===== config.mk =====
export PLATFORM = asap7
export DESIGN_NAME = regfile_sb_flat
export DESIGN_NICKNAME = d
export VERILOG_FILES = /design/src/rtl/regfile_pkg.sv /design/src/rtl/regfile_sb_if.sv /design/src/rtl/regfile_scoreboard.sv /design/src/rtl/regfile_sb.sv /design/src/flat_wrapper.sv
export SDC_FILE = /design/constraint.sdc
export NUM_CORES = 2
export LEC_CHECK = 0
export BUFFER_PORTS_ARGS = -buffer_cell BUFx2_ASAP7_75t_R
export CORE_ASPECT_RATIO = 1.2
export CORE_MARGIN = 2
export CORE_UTILIZATION = 40
export CORNER = TC
export DETAILED_ROUTE_END_ITERATION = 8
export PLACE_DENSITY = 0.66
export REMOVE_ABC_BUFFERS = 1
export SETUP_SLACK_MARGIN = 40.0
export SYNTH_ARGS = -nofsm -noshare
export SYNTH_HDL_FRONTEND = slang
export SYNTH_SLANG_ARGS = --single-unit

===== constraint.sdc =====
# times in ps, capacitances in fF
create_clock -name clk -period 620 [get_ports clk]
set_input_delay 93 -clock clk [delete_from_list [all_inputs] [get_ports clk]]
set_output_delay 93 -clock clk [all_outputs]
set_load 5 [all_outputs]

===== src/rtl/regfile_pkg.sv =====
// Shared defaults and helpers for the regfile_sb register file and its scoreboard.
// Optional write-through forwarding is selected by the REGFILE_BYPASS_EN macro.
package regfile_pkg;
  localparam int DEF_DATA_W = 32;
  localparam int DEF_ADDR_W = 5;
  localparam int DEF_NUM_RD = 2;
  localparam int REG_ZERO   = 0;
  localparam int POP_MAX_W  = 256;

  // Busy vectors are zero-extended to POP_MAX_W bits before calling.
  function automatic int popcount(input logic [POP_MAX_W-1:0] v);
    int n = 0;
    for (int i = 0; i < POP_MAX_W; i++) n += int'(v[i]);
    return n;
  endfunction
endpackage


===== src/rtl/regfile_sb_if.sv =====
// Operand-read / writeback / issue bus between the core pipeline and regfile_sb.
interface regfile_sb_if
  import regfile_pkg::*;
#(
  parameter int DATA_W = DEF_DATA_W,
  parameter int ADDR_W = DEF_ADDR_W,
  parameter int NUM_RD = DEF_NUM_RD
);
  logic [NUM_RD*ADDR_W-1:0] rd_addr;
  logic [NUM_RD*DATA_W-1:0] rd_data;
  logic [NUM_RD-1:0]        rd_busy;
  logic                     wen;
  logic [ADDR_W-1:0]        waddr;
  logic [DATA_W-1:0]        wdata;
  logic                     issue_en;
  logic [ADDR_W-1:0]        issue_addr;
  logic                     flush;
  logic [ADDR_W:0]          busy_cnt;
  logic                     busy_any;

  modport master (
    output rd_addr, wen, waddr, wdata, issue_en, issue_addr, flush,
    input  rd_data, rd_busy, busy_cnt, busy_any
  );

  modport slave (
    input  rd_addr, wen, waddr, wdata, issue_en, issue_addr, flush,
    output rd_data, rd_busy, busy_cnt, busy_any
  );
endinterface


===== src/rtl/regfile_scoreboard.sv =====
// Write-pending scoreboard: busy vector, set/clear/flush priority and busy count.
// With REGFILE_BYPASS_EN, a same-cycle writeback hides the busy flag on matching read ports.
module regfile_scoreboard
  import regfile_pkg::*;
#(
  parameter int ADDR_W = DEF_ADDR_W,
  parameter int NUM_RD = DEF_NUM_RD
) (
  input  logic                     clk,
  input  logic                     rst,
  input  logic                     i_issue_en,
  input  logic [ADDR_W-1:0]        i_issue_addr,
  input  logic                     i_wen,
  input  logic [ADDR_W-1:0]        i_waddr,
  input  logic                     i_flush,
  input  logic [NUM_RD*ADDR_W-1:0] i_rd_addr,
  output logic [NUM_RD-1:0]        o_rd_busy,
  output logic [ADDR_W:0]          o_busy_cnt,
  output logic                     o_busy_any
);
  localparam int NREGS = 2**ADDR_W;

  logic [NREGS-1:0] r_busy;
  logic [NREGS-1:0] w_busy_nxt;
  logic [ADDR_W:0]  r_cnt;
  logic [ADDR_W:0]  w_cnt_nxt;
  logic             w_set;
  logic             w_clr;
  logic             w_inc;
  logic             w_dec;
  logic [ADDR_W-1:0] w_idx;

  always_comb begin
    w_set      = i_issue_en && (i_issue_addr != ADDR_W'(REG_ZERO));
    // A new producer for the same register keeps it pending.
    w_clr      = i_wen && !(w_set && (i_issue_addr == i_waddr));
    w_busy_nxt = r_busy;
    w_inc      = 1'b0;
    w_dec      = 1'b0;
    if (i_flush) begin
      w_busy_nxt = '0;
    end else begin
      if (w_clr) begin
        w_dec               = r_busy[i_waddr];
        w_busy_nxt[i_waddr] = 1'b0;
      end
      if (w_set) begin
        w_inc                    = !r_busy[i_issue_addr];
        w_busy_nxt[i_issue_addr] = 1'b1;
      end
    end
    w_cnt_nxt = i_flush ? '0
                        : r_cnt + (ADDR_W+1)'(w_inc) - (ADDR_W+1)'(w_dec);
  end

  always_ff @(posedge clk) begin
    if (rst) begin
      r_busy <= '0;
      r_cnt  <= '0;
    end else begin
      r_busy <= w_busy_nxt;
      r_cnt  <= w_cnt_nxt;
    end
  end

  always_comb begin
    o_rd_busy = '0;
    w_idx     = '0;
    for (int i = 0; i < NUM_RD; i++) begin
      w_idx = i_rd_addr[i*ADDR_W +: ADDR_W];
`ifdef REGFILE_BYPASS_EN
      o_rd_busy[i] = r_busy[w_idx] &&
                     !(i_wen && (i_waddr == w_idx) && (w_idx != ADDR_W'(REG_ZERO)) &&
                       !(i_issue_en && (i_issue_addr == w_idx)));
`else
      o_rd_busy[i] = r_busy[w_idx];
`endif
    end
  end

  assign o_busy_cnt = r_cnt;
  assign o_busy_any = (r_cnt != '0);

  cnt_matches_popcount: assert property (
    @(posedge clk) disable iff (rst)
    int'(r_cnt) == popcount(POP_MAX_W'(r_busy))
  );
endmodule


===== src/rtl/regfile_sb.sv =====
// Multi-read-port register file with write-pending scoreboard; x0 reads as zero.
// REGFILE_BYPASS_EN enables same-cycle write-through forwarding on every read port.
module regfile_sb
  import regfile_pkg::*;
#(
  parameter int DATA_W = DEF_DATA_W,
  parameter int ADDR_W = DEF_ADDR_W,
  parameter int NUM_RD = DEF_NUM_RD
) (
  input logic        clk,
  input logic        rst,
  regfile_sb_if.slave bus
);
  localparam int NREGS = 2**ADDR_W;

  logic [DATA_W-1:0]        r_mem [NREGS];
  logic [NUM_RD*DATA_W-1:0] w_rd_data;
  logic [ADDR_W-1:0]        w_idx;

  always_ff @(posedge clk) begin
    if (rst) begin
      for (int r = 0; r < NREGS; r++) r_mem[r] <= '0;
    end else if (bus.wen && (bus.waddr != ADDR_W'(REG_ZERO))) begin
      r_mem[bus.waddr] <= bus.wdata;
    end
  end

  always_comb begin
    w_rd_data = '0;
    w_idx     = '0;
    for (int i = 0; i < NUM_RD; i++) begin
      w_idx = bus.rd_addr[i*ADDR_W +: ADDR_W];
      if (w_idx != ADDR_W'(REG_ZERO)) w_rd_data[i*DATA_W +: DATA_W] = r_mem[w_idx];
`ifdef REGFILE_BYPASS_EN
      if (bus.wen && (bus.waddr == w_idx) && (w_idx != ADDR_W'(REG_ZERO)))
        w_rd_data[i*DATA_W +: DATA_W] = bus.wdata;
`endif
    end
  end

  assign bus.rd_data = w_rd_data;

  regfile_scoreboard #(
    .ADDR_W (ADDR_W),
    .NUM_RD (NUM_RD)
  ) u_scoreboard (
    .clk          (clk),
    .rst          (rst),
    .i_issue_en   (bus.issue_en),
    .i_issue_addr (bus.issue_addr),
    .i_wen        (bus.wen),
    .i_waddr      (bus.waddr),
    .i_flush      (bus.flush),
    .i_rd_addr    (bus.rd_addr),
    .o_rd_busy    (bus.rd_busy),
    .o_busy_cnt   (bus.busy_cnt),
    .o_busy_any   (bus.busy_any)
  );
endmodule


===== src/flat_wrapper.sv =====
// flat-port wrapper written by rule: the top's interface ports become plain ports
module regfile_sb_flat import regfile_pkg::*;
#(
  parameter int DATA_W = DEF_DATA_W,
  parameter int ADDR_W = DEF_ADDR_W,
  parameter int NUM_RD = DEF_NUM_RD
)
  (clk, rst, bus_rd_addr, bus_wen, bus_waddr, bus_wdata, bus_issue_en, bus_issue_addr, bus_flush, bus_rd_data, bus_rd_busy, bus_busy_cnt, bus_busy_any);
  regfile_sb_if #(.DATA_W(DATA_W), .ADDR_W(ADDR_W), .NUM_RD(NUM_RD)) bus_i ();
  input logic clk;
  input logic rst;
  input wire logic [$bits(bus_i.rd_addr)-1:0] bus_rd_addr;
  input wire logic [$bits(bus_i.wen)-1:0] bus_wen;
  input wire logic [$bits(bus_i.waddr)-1:0] bus_waddr;
  input wire logic [$bits(bus_i.wdata)-1:0] bus_wdata;
  input wire logic [$bits(bus_i.issue_en)-1:0] bus_issue_en;
  input wire logic [$bits(bus_i.issue_addr)-1:0] bus_issue_addr;
  input wire logic [$bits(bus_i.flush)-1:0] bus_flush;
  output wire logic [$bits(bus_i.rd_data)-1:0] bus_rd_data;
  output wire logic [$bits(bus_i.rd_busy)-1:0] bus_rd_busy;
  output wire logic [$bits(bus_i.busy_cnt)-1:0] bus_busy_cnt;
  output wire logic [$bits(bus_i.busy_any)-1:0] bus_busy_any;
  assign bus_i.rd_addr = bus_rd_addr;
  assign bus_i.wen = bus_wen;
  assign bus_i.waddr = bus_waddr;
  assign bus_i.wdata = bus_wdata;
  assign bus_i.issue_en = bus_issue_en;
  assign bus_i.issue_addr = bus_issue_addr;
  assign bus_i.flush = bus_flush;
  assign bus_rd_data = bus_i.rd_data;
  assign bus_rd_busy = bus_i.rd_busy;
  assign bus_busy_cnt = bus_i.busy_cnt;
  assign bus_busy_any = bus_i.busy_any;
  regfile_sb #(.DATA_W(DATA_W), .ADDR_W(ADDR_W), .NUM_RD(NUM_RD)) u_core (.clk(clk), .rst(rst), .bus(bus_i));
endmodule

# Word level (Yosys, flattened, before mapping)
# Memory sizes are Yosys's and may differ from the RTL's.
# Index checks and enable logic that the tools add are counted.
[word_totals]
regBits = 38
latch_bits = 0
ram_bits = 1024
mem_bits_ro = 0
output_inout_bits = 73
memories = 1
[classes]
add_sub_neg = 2
mul = 0
div = 0
magnitude_cmp = 6
eq_ne = 1
shifts = 0
n_mux = 29
n_bitwise = 3
n_reduce_logical = 15
[mem_list]
columns = ["name", "depth", "width", "read_ports", "rd_clocked_by_memory_dff", "write_ports", "line_no", "rtl"]
rows = [
  ["u_core.r_mem", 32, 32, 2, 0, 32, "regfile_sb.sv:16", "logic [DATA_W-1:0] r_mem [NREGS];"],
]
[op_table]
columns = ["operator", "n"]
rows = [
  ["2-to-1 mux 32 bit", 6],
  ["bitwise AND 32 bit", 1],
  ["NOT 32 bit", 1],
  ["bitwise OR 32 bit", 1],
  ["OR reduction 32 bit", 1],
  ["< comparator 5 x 6 -> 1 bit (second input constant)", 4],
  ["binary-select mux 1 bit (select 5 bit)", 4],
  ["nonzero test 5 bit", 4],
  ["2-to-1 mux 1 bit", 16],
  ["demux 1 bit (select 5 bit)", 2],
  [">= comparator 5 x 1 -> 1 bit (second input constant)", 2],
  ["adder 6 x 1 -> 6 bit", 1],
  ["logical AND 1 bit", 6],
  ["nonzero test 6 bit", 1],
  ["subtractor 6 x 1 -> 6 bit", 1],
  ["equality test 5 bit", 1],
  ["2-to-1 mux 5 bit", 1],
  ["zero test 1 bit", 2],
  ["OR reduction 2 bit", 1],
]

# Longest topological paths before layout
[logic_depth]
word_depth = 10
depth_mapped = 16

# Cells and area by module
# A second synthesis with hierarchy kept.
[hier_totals]
hier_cells = 7442
hier_area_um2 = 922.433
[modules_own_cells]
columns = ["module", "n_inst", "cells_each", "area_each_um2", "seq_area_each_um2"]
rows = [
  ["regfile_sb", 1, 6947, 868.064, 289.267],
  ["regfile_scoreboard", 1, 495, 54.369, 11.081],
]

# Least setup slack after synthesis
# OpenSTA, ideal clock, no wires.
[synth_path]
kind = "input to register"
start = "in bus_issue_addr[3]"
end = "reg u_core.u_scoreboard.r_cnt[4], in the netlist u_core.u_scoreboard.o_busy_cnt[4]"
arrival_time_ps = 460.7
required_time_ps = 602.7
slack_ps = 142.1
path_stages = 15
n_path_buf = 1
cell_sequence = "BUFx3 -> XOR2x2 -> OR5x1 -> OR3x1 -> AND2x4 -> NAND2x2 -> AOI21x1 -> XNOR2x2 -> AND2x2 -> FAx1 -> OR4x1 -> INVx1 -> AO21x1 -> XNOR2x2 -> AND2x2"
[synth_via]
elab_chain_len = 8
word_cells_on_any_way = 15
classes_between = "add/sub: 2; eq/ne: 1; mux: 6; reduce/logical: 6"
[synth_lines]
columns = ["item", "line_no", "rtl"]
rows = [
  ["start: declaration", "flat_wrapper.sv:17", "input wire logic [$bits(bus_i.issue_addr)-1:0] bus_issue_addr;"],
  ["parallel branches: the longest is 7 deep, another holds adder 6 x 1 -> 6 bit", "n/a", ""],
  ["subtractor 6 x 1 -> 6 bit (*)", "regfile_scoreboard.sv:53", ": r_cnt + (ADDR_W+1)'(w_inc) - (ADDR_W+1)'(w_dec);"],
  ["end signal: assignment", "regfile_scoreboard.sv:62", "r_cnt <= w_cnt_nxt;"],
  ["end: declaration", "regfile_scoreboard.sv:25", "logic [ADDR_W:0] r_cnt;"],
]
# Mark *: on every way between the ends. The select of a mux whose other input is x is not followed.
# A chain may end at the register's enable or synchronous reset.

# Worst setup path after layout
[layout_path]
start = "in bus_rd_addr[0]"
end = "out bus_rd_data[5]"
[layout_via]
elab_chain_len = 2
word_cells_on_any_way = 3
classes_between = "mux: 1; reduce/logical: 1; memory: 1"
[layout_lines]
columns = ["item", "line_no", "rtl"]
rows = [
  ["start: declaration", "flat_wrapper.sv:12", "input wire logic [$bits(bus_i.rd_addr)-1:0] bus_rd_addr;"],
  ["memory read (32 x 32 bit) or nonzero test 5 bit (tied branches)", "n/a", ""],
  ["2-to-1 mux 32 bit (*)", "regfile_sb.sv:33", "if (w_idx != ADDR_W'(REG_ZERO)) w_rd_data[i*DATA_W +: DATA_W] = r_mem[w_idx];"],
  ["end: declaration", "flat_wrapper.sv:19", "output wire logic [$bits(bus_i.rd_data)-1:0] bus_rd_data;"],
]
# Every way passes the cells marked *; elsewhere a longest branch is shown, timed or not.

==> flow_summary.json <==
{
  "cp.required_ps": 527,
  "leakage_nw": 949,
  "hp-start": "bus_issue_addr[3]",
  "slew_violations": 18,
  "cts_tree": "done",
  "synth_commonest_cells": "1,136 x OA21x2, 1,030 x DFFHQNx1, 1,014 x NAND2x1, 1,007 x OA211x2, 884 x OAI21x1",
  "routed_wl_mm": 27.0,
  "setup_viol": 0,
  "worstPathMaxFanout": 77,
  "drc": 0,
  "htree_levels": 2,
  "fmax_ghz": 1.64,
  "dieWidth_um": 48.2,
  "grt_pass1_wl_mm": 38.7,
  "finish.utilization": 0.412,
  "rsz0062_at_grt": "yes",
  "clock_skew_ps": 8.10,
  "ys_ff_latch": 1030,
  "yosysMostFrequentCell": "OA21x2",
  "power_density_mw_per_mm2": 4800,
  "path_delay_family": "buffers and inverters",
  "slew_headroom": -0.0921,
  "final.setup.worst_slack_ps": 8.97,
  "fp.dieH_um": 57.0,
  "final_cells": 7889,
  "rr_endpoint": "u_core.u_scoreboard.o_busy_cnt[4]",
  "fillers": 10900,
  "grt_start_max_net_pins": 134,
  "cts.root.buffer_cell": "BUFx16f",
  "core_mm2": 0.00232,
  "path_common_cell": "OR3x1",
  "worstReg2RegStart": "u_core.u_scoreboard.r_busy[23]",
  "hold_path_class": "input pin to flop",
  "worst_pin_slew_ps": 349,
  "cts.sinks": 1030,
  "io_buffer_count": 129,
  "drtIter0Drc": 1888,
  "vias_per_cell": 9.41,
  "async_flop_share": 0,
  "report.final.hold_viol_count": 0,
  "ys_top_cells_by_area": "DFFHQNx1 32%, OA211x2 13%, OA21x2 12%",
  "ir_drop_mv": 2.87,
  "syn_inst": 7808,
  "place_ws_ps": 23.1,
  "synth_top_area_frac": 0.321,
  "path_depth": 8,
  "critPathCaptureType": "primary output",
  "syn_area_um2": 936,
  "clk_pin_slew_ps": 17,
  "hold_depth": 3,
  "crit_path_cell_trace": "BUFx8 -> BUFx12f -> OA211x2 -> OR3x1 -> AND3x1 -> OR3x1 -> AND2x2 -> BUFx2",
  "route.vias.total": 74200,
  "gp_congestion": 0.590,
  "ff2ff_path_depth": 13,
  "synth-main-ff-cell": "DFFHQNx1",
  "final-seq-area_um2": 300,
  "initial_core_util": 0.403,
  "crit_type": "input pin to primary output",
  "grtUsageTotal": 0.113,
  "gr-total-overflow": 0,
  "cts.path.max_buffers": 3,
  "cap_violations": 0,
  "post-route-period-util": 0.986,
  "numCtsBuffers": 55,
  "drive_gt1_frac": 0.371,
  "detail_route.wl_per_cell_um": 3.42,
  "clk-insertion-delay-late_ps": 101,
  "place_inst": 7778,
  "crit_start": "bus_rd_addr[0]",
  "grt_pass1_vias": 63200,
  "drt_pass1_iterations": 5,
  "yosys_warnings": 1,
  "ios": 130,
  "synth-seq-area-share": 0.321,
  "rows": 195,
  "die-area_mm2": 0.00274,
  "multi_input_area_um2": 542,
  "nets": 7413,
  "reg2reg_slack_ps": 155,
  "ant_nets": 0,
  "min_period_ps": 611,
  "area_growth_syn_to_layout_pct": 2.02,
  "critPathSlowestCell": "OA211x2",
  "slowest_delay_ps": 72,
  "path_buf_inv": 3,
  "insertedDiodeCount": 0,
  "tns_ps": 0,
  "outcome": "finished, violations left",
  "syn-mean-instance-area_um2": 0.120,
  "violations": "max-slew violations",
  "setup.worst_path.start_class": "input pin",
  "worstPathArrival_ps": 518,
  "dpl.hpwl_mm": 16.4,
  "cp-endpoint": "bus_rd_data[5]",
  "ys_types": 41,
  "synth_area_leader_cell": "DFFHQNx1"
}
[layer usage]
metal | vias up | GRT usage | share of wire | wire length (µm)
M7 | - | 0 | 0 | 0
M2 | 41700 | 0.252 | 0.34 | 9120
M5 | 0 | 0.0180 | 0.024 | 641
M4 | 484 | 0.0221 | 0.12 | 3260
M3 | 5560 | 0.251 | 0.52 | 13900
M1 | 26500 | - | - | -
M6 | 0 | 0 | 0 | 0
[state kept, by name, indices dropped and copies added (netlist names)]
signal	cells
u_core.r_mem	992
u_core.u_scoreboard.o_busy_cnt	6
u_core.u_scoreboard.r_busy	32
[cell type report]
class                      count  area share
clock inverter                15     0.00177
clock buffer                  88      0.0306
multi-input combinational   5259       0.568
inverter                     636      0.0297
timing repair buffer         373      0.0408
sequential                  1030       0.315
tap                          488      0.0149
[power breakdown]
group / switching [W] / leakage (nW) / internal, W
registers: 0.0000254 / 226 / 0.00201
clock network: 0.000741 / 48.2 / 0.00105
logic: 0.000441 / 675 / 0.000315
[kinds of logic (layout without fill, tap and decap cells)]
kind of cell / Yosys count / in the layout / synth area share
AND/OR/NAND/NOR: 1799 / 1799 / 0.170
flip-flops: 1030 / 1030 / 0.321
buffers and inverters: 1519 / 1112 / 0.100
adder cells (fa/ha/maj): 1 / 1 / 0.000218
XOR/XNOR: 11 / 11 / 0.00188
AO/OA/AOI/OAI: 3448 / 3448 / 0.407
[worst min path at each step]
stage	slack, ps	endpoint
2_1_floorplan	56	u_core.u_scoreboard.r_busy[0]
4_1_cts	17	u_core.u_scoreboard.r_busy[20]
6_report	34	u_core.u_scoreboard.r_busy[20]
3_3_place_gp	58	u_core.u_scoreboard.r_busy[0]
3_5_place_dp	59	u_core.u_scoreboard.r_busy[0]
5_1_grt	23	u_core.u_scoreboard.r_busy[4]
[per-stage QoR]
| step | cell area (µm²) | hold WS (ps) | power, W |
|---|---|---|---|
| floorplan | 870 | 55.6 | 0.00255 |
| global placement | 922 | 58.3 | 0.00284 |
| detailed placement | 922 | 58.6 | 0.00284 |
| CTS | 953 | 16.6 | 0.00457 |
| global route | 955 | 22.5 | 0.00466 |
| finish | 955 | 34.4 | 0.00458 |
[tightest hold or removal path, stage by stage]
cell	delay (ps)
BUFx2	25
OR4x1	21
AOI21x1	10
[placed cells by master (no fill, tap or decap), types with 3 or more instances in the layout]
cell type and n:
OA31x2 6, DFFHQNx1 1030, OR4x1 9, BUFx24 58, AND3x1 158, AOI21x1 31
OR2x2 14, AOI211x1 3, BUFx4f 14, NOR3x1 3, INVx1 622, INVx8 5
NOR2x1 46, BUFx6f 68, INVx3 12, OAI21x1 884, AND4x1 11, AO21x1 212
OA21x2 1136, BUFx16f 6, INVx2 4, OR5x1 5, XNOR2x2 5, BUFx12f 3
OA211x2 1007, BUFx10 23, NAND2x1 1013, INVx4 5, BUFx2 129, AO32x1 159
XOR2x2 6, NAND2x2 20, BUFx3 153, OAI22x1 6, BUFx8 5, OR3x1 459
AND2x2 54
[what timing repair did]
action | in CTS | in global routing
cloned | 0 | 1
setup endpoints to repair | 18 | 34
setup buffers | 0 | 5
pin swaps | 0 | 10
gates resized for setup | 2 | 13
hold buffers | 0 | 0
No activity file was read; power rests on OpenSTA's default activity.
